===== src/rtl/i_buf_controller_pkg.sv =====
// -----------------------------------------------------------------------------
// i_buf_controller_pkg
// Shared definitions for the capture-side linebuffer controller: default video
// geometry, word packing constants, FSM state encoding and the byte-lane helper
// used by the pixel packer. The output-side controller uses the same byte-lane
// ordering, so a word written here reads back identically there.
// -----------------------------------------------------------------------------
package i_buf_controller_pkg;

  // Default geometry (overridable per instance)
  localparam int DEF_ADDRESS_WIDTH  = 32;
  localparam int DEF_DISPLAY_WIDTH  = 640;
  localparam int DEF_DISPLAY_HEIGHT = 480;

  // Porch defaults kept alongside the active area for the shared video setup
  localparam int DEF_H_FRONT_PORCH  = 16;
  localparam int DEF_H_SYNC_WIDTH   = 96;
  localparam int DEF_H_BACK_PORCH   = 48;
  localparam int DEF_V_FRONT_PORCH  = 10;
  localparam int DEF_V_SYNC_WIDTH   = 2;
  localparam int DEF_V_BACK_PORCH   = 33;

  // Packing: four RAW8 pixels per 32-bit linebuffer word
  localparam int PIX_PER_WORD = 4;
  localparam int PIX_W        = 8;
  localparam int WORD_W       = 32;

  // Pixel and line counters are 13 bits wide
  localparam int CNT_W = 13;

  // Capture FSM states
  typedef enum logic [1:0] {
    WAIT_FRAME = 2'd0,
    WAIT_LINE  = 2'd1,
    ACTIVE     = 2'd2,
    FLUSH      = 2'd3
  } state_e;

  // Insert one pixel into byte lane 'lane'; lane 0 is the MSB byte, so the
  // first pixel of a group of four lands in bits [31:24].
  function automatic logic [31:0] set_byte_lane(
    input logic [31:0] word,
    input logic [1:0]  lane,
    input logic [7:0]  px
  );
    logic [31:0] w;
    w = word;
    case (lane)
      2'd0:    w[31:24] = px;
      2'd1:    w[23:16] = px;
      2'd2:    w[15:8]  = px;
      2'd3:    w[7:0]   = px;
      default: w[31:24] = px;
    endcase
    return w;
  endfunction

  // Number of linebuffer words needed for one line of 'width' pixels
  function automatic int line_words(input int width);
    return (width + PIX_PER_WORD - 1) / PIX_PER_WORD;
  endfunction

endpackage


===== src/rtl/i_buf_controller_pix_packer.sv =====
// -----------------------------------------------------------------------------
// i_buf_controller_pix_packer
// Packs RAW8 pixels into 32-bit words, first pixel in the MSB byte.
// A push into lane 0 starts a fresh word, so the unused low bytes of a partial
// word are always zero when it is flushed.
// Ports:
//   pclk     in   pixel clock
//   reset_n  in   synchronous reset, active-low
//   clear_i  in   drop any partially packed word and return to lane 0
//   push_i   in   accept data_i into the next byte lane
//   data_i   in   pixel value
//   word_o   out  word under assembly (complete word while full_o is high)
//   cnt_o    out  bytes held in the current partial word (0 = none)
//   full_o   out  1-cycle flag: word_o holds a complete 4-pixel word
// -----------------------------------------------------------------------------
module i_buf_controller_pix_packer
  import i_buf_controller_pkg::*;
(
  input  logic        pclk,
  input  logic        reset_n,
  input  logic        clear_i,
  input  logic        push_i,
  input  logic [7:0]  data_i,
  output logic [31:0] word_o,
  output logic [1:0]  cnt_o,
  output logic        full_o
);

  logic [31:0] word_q;
  logic [1:0]  cnt_q;
  logic        full_q;
  logic [31:0] word_base_s;

  // Lane 0 starts a new word from zero instead of the previous contents
  always_comb begin
    word_base_s = 32'h0000_0000;
    if (cnt_q == 2'd0) begin
      word_base_s = 32'h0000_0000;
    end else begin
      word_base_s = word_q;
    end
  end

  // Byte-lane shift/pack register with completion flag
  always_ff @(posedge pclk) begin
    if (!reset_n) begin
      word_q <= 32'h0000_0000;
      cnt_q  <= 2'd0;
      full_q <= 1'b0;
    end else if (clear_i) begin
      word_q <= 32'h0000_0000;
      cnt_q  <= 2'd0;
      full_q <= 1'b0;
    end else if (push_i) begin
      word_q <= set_byte_lane(word_base_s, cnt_q, data_i);
      cnt_q  <= cnt_q + 2'd1;
      full_q <= (cnt_q == 2'd3);
    end else begin
      full_q <= 1'b0;
    end
  end

  assign word_o = word_q;
  assign cnt_o  = cnt_q;
  assign full_o = full_q;

endmodule


===== src/rtl/i_buf_controller.sv =====
// -----------------------------------------------------------------------------
// i_buf_controller
// Video capture front end. Samples a pclk-synchronous RAW8 stream, packs four
// pixels per 32-bit word and writes them into a ping-pong linebuffer. Bank b
// occupies words [b*LINE_WORDS, (b+1)*LINE_WORDS-1]. Each completed line is
// announced with a line_ready pulse so software can move it to the
// framebuffer; the last line of a frame also pulses frame_done.
// Ports:
//   pclk        in   pixel clock, all logic on rising edge
//   reset_n     in   synchronous reset, active-low
//   vsync       in   vertical sync, active-low; falling edge starts a frame
//   hsync       in   horizontal sync, active-low; lines are framed by vde
//   vde         in   video data enable, high on active pixels
//   i_data      in   RAW8 pixel, valid when vde=1
//   addr        out  linebuffer word address
//   o_data      out  packed pixel word
//   wr_en       out  write strobe, one word per pulse
//   line_ready  out  1-cycle pulse: line complete in ready_bank
//   ready_bank  out  bank of the last completed line
//   line_num    out  index of the last completed line
//   frame_done  out  1-cycle pulse together with the last line's line_ready
//   err_len     out  sticky line-length / aborted-line error
// -----------------------------------------------------------------------------
module i_buf_controller
  import i_buf_controller_pkg::*;
#(
  parameter int ADDRESS_WIDTH  = DEF_ADDRESS_WIDTH,
  parameter int DISPLAY_WIDTH  = DEF_DISPLAY_WIDTH,
  parameter int DISPLAY_HEIGHT = DEF_DISPLAY_HEIGHT
) (
  input  logic                     pclk,
  input  logic                     reset_n,
  input  logic                     vsync,
  input  logic                     hsync,
  input  logic                     vde,
  input  logic [7:0]               i_data,
  output logic [ADDRESS_WIDTH-1:0] addr,
  output logic [31:0]              o_data,
  output logic                     wr_en,
  output logic                     line_ready,
  output logic                     ready_bank,
  output logic [12:0]              line_num,
  output logic                     frame_done,
  output logic                     err_len
);

  localparam int                     LINE_WORDS = line_words(DISPLAY_WIDTH);
  localparam logic [ADDRESS_WIDTH-1:0] BANK1_BASE = ADDRESS_WIDTH'(LINE_WORDS);
  localparam logic [CNT_W-1:0]       PIX_MAX    = CNT_W'(DISPLAY_WIDTH);
  localparam logic [CNT_W-1:0]       LAST_LINE  = CNT_W'(DISPLAY_HEIGHT - 1);

  // FSM and counters
  state_e                   state_q;
  logic                     vsync_prev_q;
  logic                     hsync_unused_q;
  logic                     bank_q;
  logic [CNT_W-1:0]         pix_cnt_q;
  logic [CNT_W-1:0]         line_cnt_q;

  // Registered outputs
  logic [ADDRESS_WIDTH-1:0] addr_q;
  logic [31:0]              o_data_q;
  logic                     wr_en_q;
  logic                     line_ready_q;
  logic                     ready_bank_q;
  logic [12:0]              line_num_q;
  logic                     frame_done_q;
  logic                     err_len_q;

  // Packer interface
  logic                     push_s;
  logic                     clear_s;
  logic [31:0]              word_s;
  logic [1:0]               pend_cnt_s;
  logic                     full_s;

  // Address helpers
  logic                     vsync_fall_s;
  logic [ADDRESS_WIDTH-1:0] base_s;
  logic [ADDRESS_WIDTH-1:0] full_addr_s;
  logic [ADDRESS_WIDTH-1:0] part_addr_s;

  assign vsync_fall_s = vsync_prev_q & ~vsync;

  // Word addresses. A full word is written the cycle after its 4th pixel, when
  // pix_cnt already counts that pixel, hence the -1. A partial word sits at
  // floor(pix_cnt/4).
  always_comb begin
    base_s = {ADDRESS_WIDTH{1'b0}};
    if (bank_q) begin
      base_s = BANK1_BASE;
    end else begin
      base_s = {ADDRESS_WIDTH{1'b0}};
    end
    full_addr_s = base_s + ADDRESS_WIDTH'((pix_cnt_q >> 2'd2) - 13'd1);
    part_addr_s = base_s + ADDRESS_WIDTH'(pix_cnt_q >> 2'd2);
  end

  // Packer control: push accepted pixels, clear whenever a line ends or aborts
  always_comb begin
    push_s  = 1'b0;
    clear_s = 1'b0;
    case (state_q)
      WAIT_FRAME: begin
        clear_s = 1'b1;
      end
      WAIT_LINE: begin
        if (vsync_fall_s) begin
          clear_s = 1'b1;
        end else if (vde) begin
          push_s = 1'b1;
        end else begin
          push_s = 1'b0;
        end
      end
      ACTIVE: begin
        if (vsync_fall_s) begin
          clear_s = 1'b1;
        end else if (vde && (pix_cnt_q < PIX_MAX)) begin
          push_s = 1'b1;
        end else begin
          push_s = 1'b0;
        end
      end
      FLUSH: begin
        clear_s = 1'b1;
      end
      default: begin
        clear_s = 1'b1;
      end
    endcase
  end

  i_buf_controller_pix_packer u_packer (
    .pclk    (pclk),
    .reset_n (reset_n),
    .clear_i (clear_s),
    .push_i  (push_s),
    .data_i  (i_data),
    .word_o  (word_s),
    .cnt_o   (pend_cnt_s),
    .full_o  (full_s)
  );

  // Capture FSM, counters and registered outputs
  always_ff @(posedge pclk) begin
    if (!reset_n) begin
      state_q        <= WAIT_FRAME;
      vsync_prev_q   <= 1'b0;
      hsync_unused_q <= 1'b0;
      bank_q         <= 1'b0;
      pix_cnt_q      <= 13'd0;
      line_cnt_q     <= 13'd0;
      addr_q         <= {ADDRESS_WIDTH{1'b0}};
      o_data_q       <= 32'h0000_0000;
      wr_en_q        <= 1'b0;
      line_ready_q   <= 1'b0;
      ready_bank_q   <= 1'b0;
      line_num_q     <= 13'd0;
      frame_done_q   <= 1'b0;
      err_len_q      <= 1'b0;
    end else begin
      vsync_prev_q   <= vsync;
      hsync_unused_q <= hsync;
      wr_en_q        <= 1'b0;
      line_ready_q   <= 1'b0;
      frame_done_q   <= 1'b0;

      // A word completed on the previous edge is written now, whatever the
      // state; it was complete before any abort could discard it.
      if (full_s) begin
        wr_en_q  <= 1'b1;
        o_data_q <= word_s;
        addr_q   <= full_addr_s;
      end

      case (state_q)
        WAIT_FRAME: begin
          if (vsync_fall_s) begin
            state_q    <= WAIT_LINE;
            line_cnt_q <= 13'd0;
            bank_q     <= 1'b0;
            pix_cnt_q  <= 13'd0;
          end
        end
        WAIT_LINE: begin
          if (vsync_fall_s) begin
            line_cnt_q <= 13'd0;
            bank_q     <= 1'b0;
            pix_cnt_q  <= 13'd0;
          end else if (vde) begin
            state_q   <= ACTIVE;
            pix_cnt_q <= 13'd1;
          end
        end
        ACTIVE: begin
          if (vsync_fall_s) begin
            // Abort: pending partial word is dropped by the packer clear
            state_q    <= WAIT_LINE;
            line_cnt_q <= 13'd0;
            bank_q     <= 1'b0;
            pix_cnt_q  <= 13'd0;
            err_len_q  <= 1'b1;
          end else if (vde) begin
            if (pix_cnt_q < PIX_MAX) begin
              pix_cnt_q <= pix_cnt_q + 13'd1;
            end else begin
              err_len_q <= 1'b1;
            end
          end else begin
            state_q <= FLUSH;
          end
        end
        FLUSH: begin
          if (pend_cnt_s != 2'd0) begin
            wr_en_q  <= 1'b1;
            o_data_q <= word_s;
            addr_q   <= part_addr_s;
          end
          if (pix_cnt_q != PIX_MAX) begin
            err_len_q <= 1'b1;
          end
          line_ready_q <= 1'b1;
          ready_bank_q <= bank_q;
          line_num_q   <= line_cnt_q;
          bank_q       <= ~bank_q;
          line_cnt_q   <= line_cnt_q + 13'd1;
          pix_cnt_q    <= 13'd0;
          if (line_cnt_q == LAST_LINE) begin
            frame_done_q <= 1'b1;
            state_q      <= WAIT_FRAME;
          end else begin
            state_q <= WAIT_LINE;
          end
        end
        default: begin
          state_q <= WAIT_FRAME;
        end
      endcase
    end
  end

  // hsync is sampled for pin parity with the output side only
  logic unused_s;
  assign unused_s = hsync_unused_q;

  assign addr       = addr_q;
  assign o_data     = o_data_q;
  assign wr_en      = wr_en_q;
  assign line_ready = line_ready_q;
  assign ready_bank = ready_bank_q;
  assign line_num   = line_num_q;
  assign frame_done = frame_done_q;
  assign err_len    = err_len_q;

endmodule


===== config.mk =====
export PLATFORM = asap7
export DESIGN_NAME = i_buf_controller
export DESIGN_NICKNAME = d
export VERILOG_FILES = /design/src/rtl/i_buf_controller_pkg.sv /design/src/rtl/i_buf_controller_pix_packer.sv /design/src/rtl/i_buf_controller.sv
export SDC_FILE = /design/constraint.sdc
export NUM_CORES = 1
export LEC_CHECK = 0
export BUFFER_PORTS_ARGS = -buffer_cell BUFx2_ASAP7_75t_R
export CORE_UTILIZATION = 45
export CORNER = BC
export CTS_BUF_LIST = BUFx4_ASAP7_75t_R BUFx8_ASAP7_75t_R
export CTS_CLUSTER_SIZE = 14
export DETAILED_ROUTE_END_ITERATION = 6
export PLACE_DENSITY = 0.66
export SYNTH_ARGS = -nofsm -noshare
export SYNTH_HDL_FRONTEND = slang
export SYNTH_SLANG_ARGS = --single-unit

===== constraint.sdc =====
# times in ps, capacitances in fF
create_clock -name pclk -period 240 [get_ports pclk]
set_input_delay 36 -clock pclk [delete_from_list [all_inputs] [get_ports pclk]]
set_output_delay 36 -clock pclk [all_outputs]
set_load 10 [all_outputs]

==> results of run 1 <==
worst max-delay path by stage:
stage / to / start / depth (start not counted)
after floorplan: addr[9] / pix_cnt_q[9] / 6
after global placement: u_packer.word_o[20] / state_q[0] / 6
after detailed placement: u_packer.word_o[21] / state_q[0] / 6
after CTS: u_packer.word_o[18] / state_q[0] / 6
after global routing: u_packer.word_o[21] / state_q[0] / 6
final: u_packer.word_o[18] / state_q[0] / 6
area by class of cell:
| class | instances | area share, % |
|---|---|---|
| clock inverter | 14 | 1.51 |
| sequential | 147 | 37.7 |
| inverter | 107 | 4.12 |
| timing repair buffer | 128 | 8.70 |
| tap | 110 | 2.82 |
| multi-input combinational | 467 | 42.6 |
| clock buffer | 17 | 2.55 |
through the flow:
step | setup slack (ps) | cell area (sq um)
2_1_floorplan | 32.8 | 101
3_3_place_gp | 29.2 | 108
3_5_place_dp | 29.5 | 108
4_1_cts | 30.3 | 114
5_1_grt | 23.1 | 114
6_report | 30.5 | 114
synth_stat cells, types with 19 or more instances:
master    instances
NOR2x1           46
NAND2x1          70
AOI21x1          23
AND3x1           43
BUFx2            41
INVx1           107
AND2x2           21
AO21x1           19
DFFHQNx1        147
OA21x2           66
OA211x2          64
OR3x1            19
kinds of logic (layout without fill, tap and decap cells):
logic type / after synthesis / count (layout) / synth area share, %
AO/OA/AOI/OAI: 205 / 205 / 23.1
XOR/XNOR: 15 / 15 / 2.38
adder cells (fa/ha/maj): 1 / 1 / 0.130
buffers and inverters: 168 / 266 / 9.72
flip-flops: 147 / 147 / 42.4
AND/OR/NAND/NOR: 246 / 246 / 22.2
layout by cell type (no fill, tap or decap), types with 4 or more instances in the layout:
cell type,count
DFFHQNx1,147
INVx1,107
BUFx2,102
NAND2x1,70
OA21x2,66
OA211x2,64
NOR2x1,46
AND3x1,43
AOI21x1,23
BUFx3,23
AND2x2,21
AO21x1,19
OR3x1,19
BUFx8,16
OR2x2,15
OAI21x1,12
XNOR2x2,12
OR4x1,9
AND4x1,8
OAI22x1,6
NOR3x1,5
AOI211x1,4
INVx5,4
INVx3,4
worst reg2reg max path: cells and delay by family (launching register included):
kind            cells  stage delay [ps]
buf+inv             2               37
simple gates        2               54
flops               1               49
compound gates      2               62
what timing repair did:
| action | 4_1_cts | 5_1_grt |
|---|---|---|
| hold endpoints to repair | 9 | 0 |
| setup buffers | 0 | 0 |
| hold buffers | 9 | 0 |
| setup endpoints to repair | 0 | 0 |
power by group through the flow:
stage               Combinational (mW)  Clock, mW  Sequential [mW]
floorplan                       0.0526          0            0.960
global placement                0.0624          0            0.961
detailed placement              0.0622          0            0.961
CTS                             0.0655      0.759            0.930
global route                    0.0684      0.786            0.929
finish                          0.0653      0.748            0.930
metal layers:
metal | track usage (%) | part of all wire, % | wire, um | up-vias
M7 | 0 | 0 | 0 | -
M6 | 0 | 0 | 0 | 0
M1 | - | - | - | 2779
M4 | 2.57 | 7.3 | 133 | 64
M2 | 19.6 | 44 | 799 | 3602
M5 | 2.19 | 3.2 | 58 | 0
M3 | 14.3 | 45 | 819 | 273
sequential cells by signal, indices dropped and copies added, names as in the netlist:
register	flops
addr	32
o_data	32
u_packer.word_o	32
line_cnt_q	13
line_num	13
pix_cnt_q	13
state_q	2
u_packer.cnt_o	2
bank_q	1
err_len	1
frame_done	1
line_ready	1
ready_bank	1
u_packer.full_o	1
vsync_prev_q	1
wr_en	1
==> results.py, run 1 <==
metrics = {
    "sta": {
        "fin_tns_setup_ps": 0,
        "holdWs_ps": 6.63,
        "clock.fmax_ghz": 4.77,
        "clock_skew_ps": 4.27,
        "setup_viol": 0,
        "rsz0062_at_grt": "false",
        "min_period_ps": 209,
        "max_slew.worst_pin.slew_ps": 99.9,
        "max-slew-margin-rel_pct": 68.8,
        "hold_viol_final": 0,
        "finalCritPeriodShare_pct": 87.3,
        "drv_slew": 0,
    },
    "layout": {
        "multiInputGateArea_sq_um": 48.4,
        "nets": 881,
        "nFillCells": 1185,
        "fin_cells": 990,
        "seqCellArea_sq_um": 42.9,
        "post-route-util_pct": 51.2,
        "num_antenna_cells": 0,
        "syn_to_final_growth_pct": 12.4,
        "drive_gt1_share_pct": 39.7,
    },
    "cts": {
        "worstSkewPairLatency_ps": 59,
        "cts_max_level": 4,
        "clockBufferDepth": 2,
        "clk_pin_slew_ps": 14,
        "cts_tree": "built",
        "cts-buffers-inserted": 17,
        "root_buffer": "BUFx4",
        "cts_sinks": 147,
        "cts_resized": 0,
    },
    "setup_path": {
        "startpoint_type": "flop",
        "crit_family": "compound AO/OA/AOI/OAI gates",
        "critPathBufInv": 2,
        "rrSetupSlack_ps": 31,
        "critPathSlowestCell": "DFFHQNx1",
        "rr_worst_depth": 6,
        "max_stage_delay_ps": 49,
        "regToRegEndpoint": "u_packer.word_o[18]",
        "end_kind": "flop",
        "criticalPathCategory": "reg -> reg",
        "cp_max_fo": 16,
        "crit_chain": "BUFx3 > INVx1 > AND3x1 > OA211x2 > AND3x1 > OA21x2",
        "r2r-start": "state_q[0]",
        "cp.required_ps": 289,
        "cpMostUsedCell": "AND3x1",
        "arrival_ps": 259,
    },
    "global_routing": {
        "grt_pass1_vias": 6081,
        "grt_usage_pct": 7.85,
        "grt_max_degree": 46,
        "grt_pass1_wl_um": 2950,
        "grt.overflow.total": 0,
    },
    "pwr": {
        "switching_share_pct": 25.4,
        "peakVddDrop_mv": 4.65,
        "p_comb_share_pct": 3.7,
        "p_seq_share_pct": 53.3,
        "p_switching_mw": 0.442,
        "power.internal_mw": 1.30,
        "powerDensity_nw_per_um2": 15300,
        "clockPowerShare_pct": 42.9,
        "finalPower_mw": 1.74,
        "p_leak_nw": 78.4,
    },
    "drt": {
        "drtAntennaViolNets": 0,
        "wl_per_cell_um": 1.83,
        "drt-total-wl_um": 1810,
        "dr.pass1.iters": 3,
        "vias": 6718,
        "vias_per_cell": 6.79,
        "drc": 0,
        "drt_iter0_markers": 205,
    },
    "floorplan": {
        "core_area_sq_um": 222,
        "floorplan.initialDensity_pct": 45.5,
        "die_x_um": 17.0,
        "rows": 55,
        "dieArea_sq_um": 289,
        "die-height_um": 17.0,
        "ios": 95,
    },
    "logic_synthesis": {
        "yosysUniqueCellTypes": 39,
        "yosysWarningCount": 1,
        "synth_ff_type": "DFFHQNx1",
        "synth_top_area_share_pct": 42.4,
        "ys_ff_latch": 147,
        "yosysSeqAreaShare_pct": 42.4,
        "synth_fp_nets": 795,
        "synthArstFlopShare_pct": 0,
        "synth_top_area_cell": "DFFHQNx1",
        "synth_area_sq_um": 101,
        "synth.avg_cell_area_sq_um": 0.129,
        "synthTopCellsByArea": "DFFHQNx1 (42%), OA211x2 (7.4%), OA21x2 (6.7%), NAND2x1 (6.1%), INVx1 (4.6%)",
        "syn_inst": 782,
    },
    "placement": {
        "hpwl_um": 1270,
        "portBuffers": 93,
        "dp.cells": 950,
        "finalWeightedCongestion": 0.531,
    },
    "worst_hold_path": {
        "min_from": "vsync",
        "hp-class": "in -> reg",
        "holdPathEnd": "vsync_prev_q",
        "hold_path_depth": 3,
    },
    "run_status": {
        "status": "finished clean",
    },
    "job": {
        "drv_cap": 0,
    },
}
(Power assumes the default switching activity.)
==> run 2, diff against run 1 <==
--- a/config.mk
+++ b/config.mk
@@ -11,7 +11,7 @@
 export CTS_BUF_LIST = BUFx4_ASAP7_75t_R BUFx8_ASAP7_75t_R
 export CTS_CLUSTER_SIZE = 14
 export DETAILED_ROUTE_END_ITERATION = 6
-export PLACE_DENSITY = 0.66
+export PLACE_DENSITY = 0.65
 export SYNTH_ARGS = -nofsm -noshare
 export SYNTH_HDL_FRONTEND = slang
 export SYNTH_SLANG_ARGS = --single-unit
==> constraint.sdc (replaced) <==
# times in ps, capacitances in fF
create_clock -name pclk -period 170 [get_ports pclk]
set_input_delay 25.5 -clock pclk [delete_from_list [all_inputs] [get_ports pclk]]
set_output_delay 25.5 -clock pclk [all_outputs]
set_load 10 [all_outputs]
==> run 2 against run 1 <==
Effect of this change:
- the flow now finishes with violations (negative setup slack)
- die area unchanged
- cell count increased by 14%
- design area increased by 17%
- worst setup slack got worse by 49 ps
- count of clock-buffer cells in the layout unchanged
- critical path depth unchanged
- combinational power increased by 130%
- worst hold slack got worse by 3.4 ps
- first-iteration DRC count decreased by 31%
- flip-flop and latch count unchanged
- via count increased by 13%
- utilization increased by 8.6 points
- largest power group unchanged
- highest routed layer unchanged
==> results.py, run 2 (synthesis results as in run 1) <==
metrics = {
    "run_status": {
        "status": "complete, but fails checks",
        "violations": "negative setup slack",
    },
    "setup_path": {
        "regToRegEndpoint": "u_packer.word_o[22]",
        "startpoint_type": "flop",
        "r2r-start": "state_q[0]",
        "end_kind": "flop",
        "arrival_ps": 243,
        "rrSetupSlack_ps": -18,
        "cp_max_fo": 8,
        "criticalPathCategory": "reg -> reg",
        "cp.required_ps": 225,
        "rr_worst_depth": 6,
    },
    "floorplan": {
        "die-height_um": 17.0,
        "core_area_sq_um": 222,
        "rows": 55,
        "dieArea_sq_um": 289,
        "die_x_um": 17.0,
        "floorplan.initialDensity_pct": 45.5,
        "ios": 95,
    },
    "global_routing": {
        "grt.overflow.total": 0,
        "grt_pass1_wl_um": 3490,
        "grt_max_degree": 23,
        "grt_pass1_vias": 7203,
        "grt_usage_pct": 9.36,
    },
    "drt": {
        "vias": 7573,
        "drt-total-wl_um": 2210,
        "drtAntennaViolNets": 0,
        "drt_iter0_markers": 142,
        "drc": 0,
        "dr.pass1.iters": 3,
        "vias_per_cell": 6.72,
        "wl_per_cell_um": 1.96,
    },
    "sta": {
        "fin_tns_setup_ps": -889,
        "max_slew.worst_pin.slew_ps": 46.3,
        "finalCritPeriodShare_pct": 111,
        "clock_skew_ps": 6.47,
        "hold_viol_final": 0,
        "setup_viol": 113,
        "max-slew-margin-rel_pct": 85.5,
        "fin_ws_ps": -18.2,
        "min_period_ps": 188,
        "rsz0062_at_grt": "true",
        "clock.fmax_ghz": 5.31,
        "drv_slew": 0,
    },
    "placement": {
        "hpwl_um": 1540,
        "portBuffers": 93,
        "finalWeightedCongestion": 0.570,
    },
    "cts": {
        "clk_pin_slew_ps": 15,
        "clockBufferDepth": 2,
        "cts-buffers-inserted": 17,
        "cts_sinks": 147,
        "worstSkewPairLatency_ps": 61,
        "root_buffer": "BUFx4",
        "cts_max_level": 4,
        "cts_tree": "built",
    },
    "pwr": {
        "power.internal_mw": 1.88,
        "p_comb_share_pct": 5.7,
        "clockPowerShare_pct": 43.1,
        "p_seq_share_pct": 51.2,
        "powerDensity_nw_per_um2": 19300,
        "peakVddDrop_mv": 8.58,
        "switching_share_pct": 26.4,
        "p_switching_mw": 0.675,
        "p_leak_nw": 105,
    },
    "layout": {
        "final_common_cell": "DFFHQNx1",
        "nets": 1017,
        "syn_to_final_growth_pct": 31.4,
        "num_antenna_cells": 0,
        "post-route-util_pct": 59.8,
        "final_cell_mix": "DFFHQNx1 (141), BUFx2 (107), BUFx3 (106)",
        "drive_gt1_share_pct": 52.7,
    },
    "worst_hold_path": {
        "min_from": "i_data[4]",
        "holdPathEnd": "u_packer.word_o[28]",
        "hp-class": "in -> reg",
        "hold_path_depth": 3,
    },
    "job": {
        "drv_cap": 0,
    },
}
run 2: worst max-delay path by stage:
stage	from	to	slack [ps]	depth (start not counted)
3_3_place_gp	state_q[0]	pix_cnt_q[4]	-24	6
6_report	state_q[0]	u_packer.word_o[22]	-18	6
5_1_grt	pix_cnt_q[6]	addr[9]	-20	5
4_1_cts	pix_cnt_q[2]	addr[9]	-16	5
2_1_floorplan	state_q[0]	u_packer.word_o[22]	-34	8
3_5_place_dp	state_q[0]	pix_cnt_q[4]	-27	6
run 2: power by group through the flow:
stage / Combinational, mW / Sequential, mW / Clock (mW)
floorplan: 0.0779 / 1.36 / 0
global placement: 0.110 / 1.35 / 0
detailed placement: 0.111 / 1.35 / 0
CTS: 0.138 / 1.31 / 1.11
global route: 0.152 / 1.31 / 1.15
finish: 0.147 / 1.31 / 1.10
run 2: what timing repair did:
action | CTS | global route
endpoints found under the hold margin | 35 | 6
gates cloned | 5 | 8
gates resized for setup | 58 | 44
setup buffers | 18 | 9
setup endpoints to repair | 109 | 142
hold buffers | 19 | 6
pin swaps | 52 | 31
run 2: per-layer routing:
metal / wire (um) / global-route usage, % / vias up
M7: 0 / 0 / -
M6: 0 / 0 / 0
M5: 61 / 2.56 / 0
M4: 160 / 2.35 / 68
M3: 1120 / 19.4 / 350
M2: 866 / 21.1 / 4094
M1: - / - / 3061
run 2: cell type report:
type / count / area [sq um]
Inverter: 107 / 4.75
Timing Repair Buffer: 258 / 24.0
Multi-Input combinational cell: 473 / 52.8
Tap cell: 110 / 3.21
Clock buffer: 17 / 2.90
Fill cell: 1103 / 89.3
Sequential cell: 147 / 43.0
Clock inverter: 15 / 2.14
run 2: critical path, stage by stage (launching register included):
cell      delay (ps)
DFFHQNx2          50
OA21x2            21
AND4x2            36
OA211x2           32
BUFx6f            19
NOR2x2             7
OA21x2            17
run 2: per-stage QoR:
stage	hold slack (ps)	std cells	area, sq um	power (mW)	worst slack, ps
after floorplan	26.7	782	105	1.43	-34.5
after global placement	36.5	1030	118	1.46	-23.5
after detailed placement	36.3	1030	118	1.47	-26.8
after CTS	2.22	1104	129	2.56	-16.5
after global routing	0.125	1127	133	2.61	-20.5
final	3.22	1127	133	2.56	-18.2
